[config.mk]
export PLATFORM = ihp-sg13g2
export DESIGN_NAME = result_frame_accumulator_flat
export DESIGN_NICKNAME = d
export VERILOG_FILES = /design/src/rtl/result_frame_accumulator_if.sv /design/src/rtl/result_frame_accumulator.sv /design/src/flat_wrapper.sv
export SDC_FILE = /design/constraint.sdc
export NUM_CORES = 1
export LEC_CHECK = 0
export BUFFER_PORTS_ARGS = -buffer_cell sg13g2_buf_2
export CORE_MARGIN = 20
export CORE_UTILIZATION = 49
export CTS_BUF_LIST = sg13g2_buf_4 sg13g2_buf_8
export DETAILED_ROUTE_END_ITERATION = 6
export GPL_TIMING_DRIVEN = 0
export PLACE_DENSITY = 0.73
export SKIP_CTS_REPAIR_TIMING = 1
export SLEW_MARGIN = 5
export SYNTH_ARGS = -nofsm -noshare
export SYNTH_HDL_FRONTEND = slang
export SYNTH_SLANG_ARGS = --single-unit
[constraint.sdc]
create_clock -name clk -period 2 [get_ports clk]
set_input_delay 0.1 -clock clk [delete_from_list [all_inputs] [get_ports clk]]
set_output_delay 0.1 -clock clk [all_outputs]
set_load 0.005 [all_outputs]
[src/rtl/result_frame_accumulator_if.sv]
// Stream bundle for result_frame_accumulator: sample input, frame length and frame-total output.
// The accumulator takes the slave modport; the producer/consumer side takes master.
interface result_frame_accumulator_if #(
  parameter int unsigned IN_W  = 36,
  parameter int unsigned OUT_W = 44,
  parameter int unsigned CNT_W = 8
);
  logic             in_valid;
  logic [IN_W-1:0]  in_data;
  logic             in_ready;
  logic [CNT_W-1:0] frame_len;
  logic             out_valid;
  logic             out_ready;
  logic [OUT_W-1:0] out_data;
  logic [CNT_W-1:0] out_count;
  logic             overflow;

  modport master (
    output in_valid, in_data, frame_len, out_ready,
    input  in_ready, out_valid, out_data, out_count, overflow
  );

  modport slave (
    input  in_valid, in_data, frame_len, out_ready,
    output in_ready, out_valid, out_data, out_count, overflow
  );
endinterface

[src/rtl/result_frame_accumulator.sv]
// Sums a frame of unsigned upstream results and presents the total on a valid/ready port.
// Define RFA_SATURATE_EN to clamp the sum to all ones on overflow instead of wrapping.
module result_frame_accumulator #(
  parameter int unsigned IN_W  = 36,
  parameter int unsigned OUT_W = 44,
  parameter int unsigned CNT_W = 8
) (
  input logic                      clk,
  input logic                      rst_n,
  result_frame_accumulator_if.slave bus
);

  typedef enum logic [1:0] {StIdle, StAcc, StOut} state_e;

  state_e           state_q;
  logic [OUT_W-1:0] acc_q;
  logic [CNT_W-1:0] cnt_q;
  logic [CNT_W-1:0] len_q;
  logic             ovf_q;
  logic             in_ready_q;
  logic             out_valid_q;

  logic             accept;
  logic [CNT_W-1:0] len_eff;
  logic [CNT_W-1:0] cnt_inc;
  logic [OUT_W:0]   sum;

  always_comb begin
    accept  = bus.in_valid & in_ready_q;
    len_eff = (bus.frame_len == '0) ? CNT_W'(1) : bus.frame_len;
    cnt_inc = cnt_q + CNT_W'(1);
    // One extra bit so the carry out of the accumulator is visible.
    sum     = {1'b0, acc_q} + (OUT_W + 1)'(bus.in_data);
  end

  always_ff @(posedge clk or negedge rst_n) begin
    if (!rst_n) begin
      state_q     <= StIdle;
      acc_q       <= '0;
      cnt_q       <= '0;
      len_q       <= '0;
      ovf_q       <= 1'b0;
      in_ready_q  <= 1'b0;
      out_valid_q <= 1'b0;
    end else begin
      unique case (state_q)
        StIdle: begin
          in_ready_q <= 1'b1;
          if (accept) begin
            acc_q <= OUT_W'(bus.in_data);
            cnt_q <= CNT_W'(1);
            len_q <= len_eff;
            ovf_q <= 1'b0;
            if (len_eff == CNT_W'(1)) begin
              state_q     <= StOut;
              in_ready_q  <= 1'b0;
              out_valid_q <= 1'b1;
            end else begin
              state_q <= StAcc;
            end
          end
        end
        StAcc: begin
          if (accept) begin
`ifdef RFA_SATURATE_EN
            // Once clamped, any further nonzero add carries again, so the clamp holds.
            acc_q <= sum[OUT_W] ? '1 : sum[OUT_W-1:0];
`else
            acc_q <= sum[OUT_W-1:0];
`endif
            ovf_q <= ovf_q | sum[OUT_W];
            cnt_q <= cnt_inc;
            if (cnt_inc == len_q) begin
              state_q     <= StOut;
              in_ready_q  <= 1'b0;
              out_valid_q <= 1'b1;
            end
          end
        end
        StOut: begin
          if (bus.out_ready) begin
            state_q     <= StIdle;
            in_ready_q  <= 1'b1;
            out_valid_q <= 1'b0;
          end
        end
        default: begin
          state_q     <= StIdle;
          in_ready_q  <= 1'b0;
          out_valid_q <= 1'b0;
        end
      endcase
    end
  end

  assign bus.in_ready  = in_ready_q;
  assign bus.out_valid = out_valid_q;
  assign bus.out_data  = acc_q;
  assign bus.out_count = cnt_q;
  assign bus.overflow  = ovf_q;

endmodule
[src/flat_wrapper.sv]
// flat-port wrapper written by rule: the top's interface ports become plain ports
module result_frame_accumulator_flat 
#(
  parameter int unsigned IN_W  = 36,
  parameter int unsigned OUT_W = 44,
  parameter int unsigned CNT_W = 8
)
  (clk, rst_n, bus_in_valid, bus_in_data, bus_frame_len, bus_out_ready, bus_in_ready, bus_out_valid, bus_out_data, bus_out_count, bus_overflow);
  result_frame_accumulator_if #(.IN_W(IN_W), .OUT_W(OUT_W), .CNT_W(CNT_W)) bus_i ();
  input logic clk;
  input logic rst_n;
  input wire logic [$bits(bus_i.in_valid)-1:0] bus_in_valid;
  input wire logic [$bits(bus_i.in_data)-1:0] bus_in_data;
  input wire logic [$bits(bus_i.frame_len)-1:0] bus_frame_len;
  input wire logic [$bits(bus_i.out_ready)-1:0] bus_out_ready;
  output wire logic [$bits(bus_i.in_ready)-1:0] bus_in_ready;
  output wire logic [$bits(bus_i.out_valid)-1:0] bus_out_valid;
  output wire logic [$bits(bus_i.out_data)-1:0] bus_out_data;
  output wire logic [$bits(bus_i.out_count)-1:0] bus_out_count;
  output wire logic [$bits(bus_i.overflow)-1:0] bus_overflow;
  assign bus_i.in_valid = bus_in_valid;
  assign bus_i.in_data = bus_in_data;
  assign bus_i.frame_len = bus_frame_len;
  assign bus_i.out_ready = bus_out_ready;
  assign bus_in_ready = bus_i.in_ready;
  assign bus_out_valid = bus_i.out_valid;
  assign bus_out_data = bus_i.out_data;
  assign bus_out_count = bus_i.out_count;
  assign bus_overflow = bus_i.overflow;
  result_frame_accumulator #(.IN_W(IN_W), .OUT_W(OUT_W), .CNT_W(CNT_W)) u_core (.clk(clk), .rst_n(rst_n), .bus(bus_i));
endmodule
### After elaboration in Yosys (flattened, before gate mapping)

Cells that the tools add are included.

| word-level totals | value |
|---|---|
| register bits after elaboration | 65 |
| bits of input ports | 48 |
| logic and storage cells | 56 |

| cells by class | value |
|---|---|
| $add $sub $neg | 2 |
| equality and inequality tests | 9 |
| muxes and demuxes | 28 |
| bitwise operators | 2 |
| reduce and logical (&&, ||, !) cells | 8 |

Operators by type and width:

| cell | count |
|---|---|
| 44-bit two-way mux | 2 |
| 44-bit one-hot mux with 2 select lines | 1 |
| 44-bit by 36-bit adder with 45-bit output | 1 |
| 8-bit two-way mux | 3 |
| 8-bit one-hot mux with 2 select lines | 1 |
| 1-bit two-way mux | 12 |
| 2-bit two-way mux | 5 |
| 8-bit by 1-bit adder with 8-bit output (second input constant) | 1 |
| 8-bit by 1-bit == test with 1-bit output (second input constant) | 1 |
| 8-bit == test | 1 |
| 8-bit logical NOT | 1 |
| 2-bit by 1-bit != test with 1-bit output (second input constant) | 4 |
| 1-bit one-hot mux with 3 select lines | 2 |
| 2-bit one-hot mux with 3 select lines | 1 |
| 3-bit AND reduction | 2 |
| 5-bit AND reduction | 1 |
| 4-bit AND reduction | 1 |
| 2-bit by 1-bit == test with 1-bit output (second input constant) | 1 |
| 2-bit == test (second input constant) | 1 |
| 2-bit logical NOT | 1 |
| 2-bit != test (second input constant) | 1 |
| 1-bit one-hot mux with 2 select lines | 1 |
| 2-bit AND reduction | 1 |
| 2-bit nonzero test | 1 |
| 2 further kinds | 2 |

### Logic depth before layout (Yosys ltp)

Gate-level depths: netlist (run 1).

| logic depth | value |
|---|---|
| depth after elaboration | 6 |
| mapped depth | 15 |
| gate-level depth less buffers | 11 |

### Least setup slack after synthesis (run 1)

OpenSTA, ideal clock, no wires.

| timing path | value |
|---|---|
| kind | register to register |
| from | register u_core.acc_q[0] (netlist: u_core.bus.out_data[0]) |
| to | register u_core.acc_q[31] (netlist: u_core.bus.out_data[31]) |
| library setup time | 0.127 ns |
| arrival time | 1.825 ns |
| setup slack | 0.048 ns |
| cell stages (with the launch flop) | 14 |
| period minus slack after synthesis | 1.952 ns |
| path through | dfrbpq_1 buf_8 and3_2 a221oi_1 o21ai_1 nand4_1 a21oi_2 or4_1 buf_8 nand3_1 a21o_1 a21oi_1 mux2_1 o21ai_1 |

| on the way | value |
|---|---|
| cells in the longest elaborated chain, start to end | 3 |

Ends and longest elaborated chain:

| element | line | text |
|---|---|---|
| start, declared | result_frame_accumulator.sv:16 | `logic [OUT_W-1:0] acc_q;` |
| start signal, assigned | result_frame_accumulator.sv:50 | `acc_q <= OUT_W'(bus.in_data);` |
| start signal, assigned | result_frame_accumulator.sv:69 | `acc_q <= sum[OUT_W-1:0];` |
| 44-bit by 36-bit adder with 45-bit output | result_frame_accumulator.sv:33 | `sum = {1'b0, acc_q} + (OUT_W + 1)'(bus.in_data);` |
| 44-bit two-way mux | result_frame_accumulator.sv:64 | `if (accept) begin` |
| 44-bit one-hot mux with 2 select lines | result_frame_accumulator.sv:46 | `unique case (state_q)` |

No other way between the ends. The select of a mux whose other input is x is not followed.
A chain may end at the register's enable or synchronous reset.

### Worst setup path in the final report (run 1)

| timing path | value |
|---|---|
| from | register u_core.acc_q[0] (netlist: u_core.bus.out_data[0]) |
| to | register u_core.acc_q[32] (netlist: u_core.bus.out_data[32]) |

The elaborated chain is that of the path after synthesis.

==> results of run 1 <==
==> report_power, final <==
| part | total, W | switching (W) | internal (W) |
|---|---|---|---|
| logic | 0.00491 | 0.00269 | 0.00222 |
| registers | 0.00283 | 0.000299 | 0.00253 |
| clock network | 0.00109 | 0.000447 | 0.000641 |
| total | 0.00883 | 0.00343 | 0.00540 |
==> final timing paths <==
path	to	start	cells past startpoint	slack, ns
min in group asynchronous	u_core.bus.out_data[27]	rst_n	3	0.37
max in group asynchronous	u_core.len_q[6]	rst_n	4	1.32
max reg2reg	u_core.bus.out_data[32]	u_core.bus.out_data[0]	14	-0.13
min	u_core.len_q[0]	bus_frame_len[0]	3	0.05
min reg2reg	u_core.bus.out_valid	u_core.bus.out_valid	2	0.31
max	u_core.bus.out_data[32]	u_core.bus.out_data[0]	14	-0.13
==> critical path, cell delays in order (launching register included) <==
cell and delay, ns:
dfrbpq_2 0.20, a21o_2 0.15, a221oi_1 0.18, o21ai_1 0.18
nand4_1 0.08, buf_2 0.10, a21oi_2 0.09, or4_1 0.25
buf_2 0.11, buf_1 0.08, a21oi_2 0.09, a21o_1 0.12
a21o_1 0.13, a21o_1 0.11, and4_1 0.14
==> area by class of cell <==
class	instances	area [sq um]
buffer	82	719
clock buffer	17	401
clock inverter	15	81.6
fill	1207	8210
inverter	62	339
multi-input combinational	654	6750
sequential	65	3210
timing repair buffer	187	1670
==> kinds of logic (layout without fill, tap and decap cells) <==
| logic type | Yosys count | count (layout) | share of synthesized area [%] |
|---|---|---|---|
| simple gates | 346 | 346 | 27.8 |
| compound gates | 238 | 238 | 22.3 |
| buf+inv | 157 | 363 | 10.5 |
| flops | 65 | 65 | 29.1 |
| xor+xnor | 40 | 40 | 5.31 |
| mux | 30 | 30 | 4.98 |
==> placed cells by master (no fill, tap or decap), drive strengths merged, types with 21 or more instances in the layout <==
master / netlist / layout
nor3: 29 / 29
inv: 62 / 77
nand2: 79 / 79
o21ai: 81 / 81
a22oi: 37 / 37
xnor2: 23 / 23
nand4: 23 / 23
dfrbpq: 65 / 65
mux2: 30 / 30
a21oi: 76 / 76
buf: 95 / 286
nand3: 44 / 44
nor2: 76 / 76
nand2b: 21 / 21
a21o: 27 / 27
==> state kept, by name, summed over array words and instances, names as in the netlist <==
signal and count:
u_core.bus.out_count 8, u_core.len_q 8, u_core.state_q 2, u_core.bus.overflow 1, u_core.bus.in_ready 1, u_core.bus.out_data 44, u_core.bus.out_valid 1
==> stage by stage <==
step                      setup WS (ns)  instance area, sq um  total power (W)  util [%]  std cells
after global placement           -0.240                 11600          0.00698      54.5        954
after CTS                        -0.465                 12500          0.00831      58.4       1035
after floorplan                  0.0485                 10900          0.00582         -        876
after detailed placement         -0.452                 12000          0.00719      56.2       1003
final                            -0.130                 13200          0.00883      61.6       1082
after global routing             -0.241                 13200          0.00938      61.6       1082
==> metal layers <==
metal | vias up | GRT usage [%] | share of wire, %
Metal1 | 3465 | - | -
Metal2 | 3119 | 23.4 | 47
Metal3 | 270 | 17.1 | 46
Metal4 | 8 | 0.260 | 6.7
Metal5 | - | 0 | 0.092
==> impl_metrics.yaml, run 1 <==
timing:
  fin_ws_ns: -0.130
  final.setup_skew_ns: 0.00442
  setup_tns_ns: -1.19
  rsz0062_at_grt: "yes"
  slew_viol_final: 0
  setup_viol: 14
  drv_fanout: 1
  hold_viol: 0
  finalCriticalPeriod_ns: 2.13
  holdWs_ns: 0.0513
  period_share_pct: 107
  slew_headroom_pct: 84.6
  fmax_mhz: 469
  worstMarginPinSlew_ns: 0.385
clock_tree:
  cts_sinks: 65
  cts.clk_slew.worst_paths_ns: 0.03
  cts_tree: "built"
  clockRootBuffer: "buf_8"
  cts_buffers: 17
  clk_latency_ns: 0.23
  cts_htree_levels: 4
  cts_max_path_buffers: 2
place:
  io_buffers: 78
  gp_congestion: 0.514
  dp_hpwl_um: 21300
detailed_routing:
  wl_metal2_um: 13400
  first_pass_iters: 5
  drtAntennaViolNets: 0
  viasPerCell: 6.34
  drt-initial-drc-count: 470
  wire_per_inst_um: 26.3
  wl_metal4_um: 1910
  wl_metal3_um: 13100
  post-route-drc-count: 0
  wl_um: 28400
  vias: 6862
floorplanning:
  initial_core_util_pct: 51.2
  coreArea_sq_mm: 0.0214
  n_tap_cell: 0
  ios: 103
  die_y_um: 189
  dieArea_sq_mm: 0.0359
  die_w_um: 189
  rows: 38
critical_path:
  end_kind: "flop"
  cp-start-kind: "flop"
  cp_max_fo: 6
  arrival_ns: 2.25
  cp.required_ns: 2.12
  criticalPathCategory: "flop to flop"
logic_synthesis:
  syn-cell-area_sq_mm: 0.0109
  ys_top_cells_by_area: "dfrbpq_1 (29%), o21ai_1 (6.7%), a21oi_1 (6.0%)"
  yosysTopAreaCellShare_pct: 29.1
  syn-num-nets: 924
  yosys_register_bits: 65
  synthFlopType: "dfrbpq_1"
  seq_area_frac_synth_pct: 29.1
  yosysUniqueCellTypes: 33
  avgSynthCellArea_sq_um: 12.5
  yosysTopAreaCell: "dfrbpq_1"
  synth_cells: 876
  synth_warnings: 1
  netlist_top_cells_count: "buf_1 (81), o21ai_1 (81), nand2_1 (79)"
final_layout:
  drive_gt1_share_pct: 16.5
  num_antenna_cells: 0
  nNetsFinal: 1117
  area_growth_pct: 20.3
global_routing:
  grt_pass1_vias: 6274
  grtUsageTotal_pct: 10.0
  grt_pass1_wl_um: 40900
  antenna_found_initial: 0
  overflow: 0
  grt_max_degree: 17
run_status:
  violations: "max-fanout violations, negative setup slack"
  status: "complete, but fails checks"
power_and_ir_drop:
  ir_worst_vdd_uv: 22100
  power_leakage_nw: 582
  p_per_area_mw_per_mm2: 671
job:
  max-cap-violations: 0
worst_hold_path:
  hp-class: "input pin to flop"
Power figures use the tool's default switching activity.
==> inputs of run 2 (changes only) <==
--- a/config.mk
+++ b/config.mk
@@ -5,7 +5,7 @@
 export SDC_FILE = /design/constraint.sdc
 export NUM_CORES = 1
 export LEC_CHECK = 0
-export BUFFER_PORTS_ARGS = -buffer_cell sg13g2_buf_2
+export BUFFER_PORTS_ARGS = -buffer_cell sg13g2_buf_4
 export CORE_MARGIN = 20
 export CORE_UTILIZATION = 49
 export CTS_BUF_LIST = sg13g2_buf_4 sg13g2_buf_8
==> impl_metrics.yaml, run 2 (synthesis results as in run 1) <==
final_layout:
  multi_input_area_sq_mm: 0.00676
  mostFrequentLayoutCells: "buf_1 (177), buf_4 (83), o21ai_1 (81)"
  fin_util_pct: 64.7
  largest_reg_flops: 44
  nFillCells: 1176
  layout_commonest_cell: "buf_1"
  regArea_sq_mm: 0.00321
  num_antenna_cells: 0
  final_cell_area_sq_mm: 0.0138
  drive_gt1_share_pct: 16.4
  area_growth_pct: 26.4
  nNetsFinal: 1143
power_and_ir_drop:
  ir_worst_vdd_uv: 21300
  power_leakage_nw: 550
  total_power_w: 0.00919
  p_per_area_mw_per_mm2: 665
detailed_routing:
  wire_per_inst_um: 25.9
  wl_um: 28700
  viasPerCell: 6.23
  post-route-drc-count: 0
  drt-initial-drc-count: 494
  vias: 6901
  drtAntennaViolNets: 0
  first_pass_iters: 4
floorplanning:
  dieArea_sq_mm: 0.0359
  n_tap_cell: 0
  rows: 38
  initial_core_util_pct: 51.2
  coreArea_sq_mm: 0.0214
  ios: 103
  die_w_um: 189
  die_y_um: 189
critical_path:
  cp_max_fo: 8
  cpPeakStageDelay_ns: 0.21
  arrival_ns: 2.20
  end_kind: "flop"
  cp_slowest_cell: "dfrbpq_2"
  criticalPathCategory: "flop to flop"
  path_cells: "a21o_2 -> a221oi_1 -> o21ai_1 -> nand4_1 -> buf_2 -> a21oi_2 -> or4_1 -> buf_8 -> nand3b_1 -> a21oi_2 -> a22oi_1 -> buf_4 -> buf_8 -> or3_1 -> a21oi_1"
  cp-start-kind: "flop"
  rrSetupSlack_ns: -0.09
  cp.required_ns: 2.11
worst_hold_path:
  hp-class: "input pin to flop"
global_routing:
  grt_pass1_vias: 6313
  grt_pass1_wl_um: 41300
  grtUsageTotal_pct: 10.1
  grt_max_degree: 17
  overflow: 0
  antenna_found_initial: 0
job:
  max-cap-violations: 0
timing:
  setup_tns_ns: -0.970
  rsz0062_at_grt: "yes"
  slew_viol_final: 0
  fin_ws_ns: -0.0949
  slew_headroom_pct: 83.9
  finalCriticalPeriod_ns: 2.09
  period_share_pct: 105
  drv_fanout: 1
  worstMarginPinSlew_ns: 0.403
  holdWs_ns: 0.0388
  fmax_mhz: 477
  final.setup_skew_ns: 0.00818
  hold_viol: 0
  setup_viol: 15
place:
  io_buffers: 78
  gp_congestion: 0.513
  dp_hpwl_um: 21200
  postPlaceCellArea_sq_mm: 0.0124
clock_tree:
  clockRootBuffer: "buf_8"
  cts_max_path_buffers: 2
  cts_buffers: 17
  cts_tree: "built"
  cts_sinks: 65
  cts_htree_levels: 4
  cts.clk_slew.worst_paths_ns: 0.03
  clk_latency_ns: 0.24
run_status:
  violations: "max-fanout violations, negative setup slack"
  status: "complete, but fails checks"
[run 2: per-layer routing]
metal | global-route usage, % | vias up | wire [um]
Metal5 | 0 | - | 55
Metal4 | 0 | 7 | 1620
Metal3 | 17.1 | 226 | 13100
Metal2 | 23.9 | 3148 | 13900
Metal1 | - | 3520 | -
[run 2: worst paths after layout]
kind | end | depth (start not counted) | startpoint
max | u_core.bus.out_data[42] | 15 | u_core.bus.out_data[0]
max reg2reg | u_core.bus.out_data[42] | 15 | u_core.bus.out_data[0]
min in group asynchronous | u_core.len_q[2] | 2 | rst_n
max in group asynchronous | u_core.len_q[6] | 4 | rst_n
min reg2reg | u_core.bus.out_valid | 2 | u_core.bus.out_valid
min | u_core.bus.out_data[3] | 3 | bus_in_data[3]
[run 2: power breakdown]
group / switching (W) / internal (W)
clock: 0.000437 / 0.000641
combinational: 0.00275 / 0.00252
sequential: 0.000311 / 0.00253
[run 2: critical path, delay by kind of cell (launching register included)]
kind	cells	cell delay [ns]
compound gates	7	0.83
simple gates	4	0.54
buf+inv	4	0.37
flops	1	0.21
[run 2: final cells by class]
class / count / area share [%]
multi-input combinational: 654 / 48.9
buffer: 84 / 5.57
clock inverter: 15 / 0.591
clock buffer: 17 / 2.90
timing repair buffer: 211 / 16.4
sequential: 65 / 23.2
inverter: 62 / 2.44
[run 2: stage by stage]
step | setup WS (ns) | std cells
floorplan | 0.0485 | 876
global route | -0.257 | 1108
CTS | -0.447 | 1034
detailed placement | -0.437 | 1002
global placement | -0.247 | 954
finish | -0.0949 | 1108
==> inputs of run 3 (changes only) <==
--- a/config.mk
+++ b/config.mk
@@ -10,7 +10,7 @@
 export CORE_UTILIZATION = 49
 export CTS_BUF_LIST = sg13g2_buf_4 sg13g2_buf_8
 export DETAILED_ROUTE_END_ITERATION = 6
-export GPL_TIMING_DRIVEN = 0
+export HOLD_SLACK_MARGIN = 0.12
 export PLACE_DENSITY = 0.73
 export SKIP_CTS_REPAIR_TIMING = 1
 export SLEW_MARGIN = 5
==> constraint.sdc (replaced) <==
create_clock -name clk -period 1.8 [get_ports clk]
set_input_delay 0.09 -clock clk [delete_from_list [all_inputs] [get_ports clk]]
set_output_delay 0.09 -clock clk [all_outputs]
set_load 0.005 [all_outputs]
==> impl_metrics.yaml, run 3 (synthesis results as in run 1) <==
timing:
  slew_viol_final: 0
  worstMarginPinSlew_ns: 0.410
  rsz0062_at_grt: "yes"
  fin_ws_ns: -0.167
  drv_fanout: 1
  hold_viol: 0
  final.setup_skew_ns: 0.00581
  slew_headroom_pct: 83.6
  fmax_mhz: 508
  setup_viol: 22
  finalCriticalPeriod_ns: 1.97
  period_share_pct: 109
floorplanning:
  n_tap_cell: 0
  die_y_um: 189
  rows: 38
  initial_core_util_pct: 51.2
  dieArea_sq_mm: 0.0359
  die_w_um: 189
  ios: 103
  coreArea_sq_mm: 0.0214
global_routing:
  busiest_layer: "Metal2"
  metal3_usage_pct: 14.5
  grt_max_degree: 17
  use_metal4_pct: 0
  gr-usage-metal2_pct: 22.3
  grt_pass1_wl_um: 38700
  grtUsageTotal_pct: 8.98
  overflow: 0
  antenna_found_initial: 0
  grt_pass1_vias: 6404
final_layout:
  layout_commonest_cell: "buf_1"
  mostFrequentLayoutCells: "buf_1 (173), buf_4 (105), o21ai_1 (81)"
  fin_util_pct: 66.4
  area_growth_pct: 29.8
  largest_reg_flops: 44
  nFillCells: 1155
  drive_gt1_share_pct: 17.2
  num_antenna_cells: 0
  nNetsFinal: 1176
critical_path:
  rr_worst_depth: 12
  cp.required_ns: 1.91
  cp-start-kind: "flop"
  criticalPathCategory: "flop to flop"
  crit_family: "simple AND/OR/NAND/NOR gates"
  end_kind: "flop"
  arrival_ns: 2.08
  path_cells: "and3_2 -> a21o_1 -> a21o_1 -> nand4_1 -> a21oi_2 -> or4_1 -> buf_1 -> nand3_1 -> a221oi_1 -> nor3_1 -> mux2_1 -> and4_1"
  crit_top_cell: "a21o_1"
  cp_max_fo: 4
  cp_slowest_cell: "nand4_1"
  path_depth: 12
  crit_buf_inv: 1
  cpPeakStageDelay_ns: 0.21
  rrSetupSlack_ns: -0.17
detailed_routing:
  wl_um: 25100
  viasPerCell: 5.94
  wl_metal4_um: 926
  wl_metal2_um: 13300
  post-route-drc-count: 0
  wire_per_inst_um: 22.0
  first_pass_iters: 4
  vias: 6776
  drtAntennaViolNets: 0
  drt-initial-drc-count: 350
  wl_metal3_um: 11000
place:
  dp_hpwl_um: 19500
  gp_congestion: 0.513
  io_buffers: 102
power_and_ir_drop:
  ir_worst_vdd_uv: 22800
  power_leakage_nw: 533
  total_power_w: 0.00979
  p_per_area_mw_per_mm2: 689
job:
  max-cap-violations: 0
clock_tree:
  cts_sinks: 65
  clk_latency_ns: 0.23
  cts_max_path_buffers: 2
  cts.clk_slew.worst_paths_ns: 0.03
  cts_buffers: 17
  cts_tree: "built"
  clockRootBuffer: "buf_8"
  cts_htree_levels: 4
run_status:
  violations: "max-fanout violations, negative setup slack"
  status: "complete, but fails checks"
worst_hold_path:
  hp-class: "input pin to flop"
  whs_path_depth: 3
-- run 3: changes by cell type in the layout (fill, tap and decap cells not counted), sizes merged --
cell,delta
buf,+14
dlygate4sd3,+19
-- run 3: final cells by class --
cell class              instances  area (sq um)  area share (%)
multi-input cells             654          6760            47.6
repair buffers                328          3410            24.1
flip-flops and latches         65          3200            22.6
clock buffers                  17           401            2.82
inverters                      62           337            2.38
clock inverters                15          81.6           0.575
-- run 3: worst min-delay path: cells and delay by family --
family                 cells  cell delay [ns]
AOI/OAI and AO/OA          2             0.13
buffers and inverters      1             0.08
-- run 3: metrics by stage --
step | cells | hold slack (ns) | instance area (sq um) | TNS (ns) | setup WS (ns)
global placement | 1066 | 0.283 | 13000 | -1.24 | -0.110
detailed placement | 1066 | 0.291 | 13000 | -1.90 | -0.147
CTS | 1098 | 0.0385 | 13500 | -2.38 | -0.178
global route | 1141 | 0.123 | 14200 | -6.03 | -0.313
finish | 1141 | 0.107 | 14200 | -1.97 | -0.167
floorplan | 876 | 0.185 | 10900 | -0.698 | -0.0942
-- run 3: layer usage --
layer	share of wire, %	vias up
Metal4	3.7	0
Metal5	0	-
Metal2	53	3015
Metal1	-	3586
Metal3	44	175
-- run 3: worst paths after layout --
path	end	startpoint
min reg2reg	u_core.bus.out_valid	u_core.bus.out_valid
max in group asynchronous	u_core.bus.out_data[23]	rst_n
max	u_core.bus.out_data[32]	u_core.bus.out_data[0]
min in group asynchronous	u_core.len_q[6]	rst_n
max reg2reg	u_core.bus.out_data[32]	u_core.bus.out_data[0]
min	u_core.bus.out_data[10]	bus_in_data[10]
-- run 3: report_power, final --
group,internal [W],switching (W)
Clock,0.000712,0.000476
Combinational,0.00265,0.00280
Sequential,0.00281,0.000349
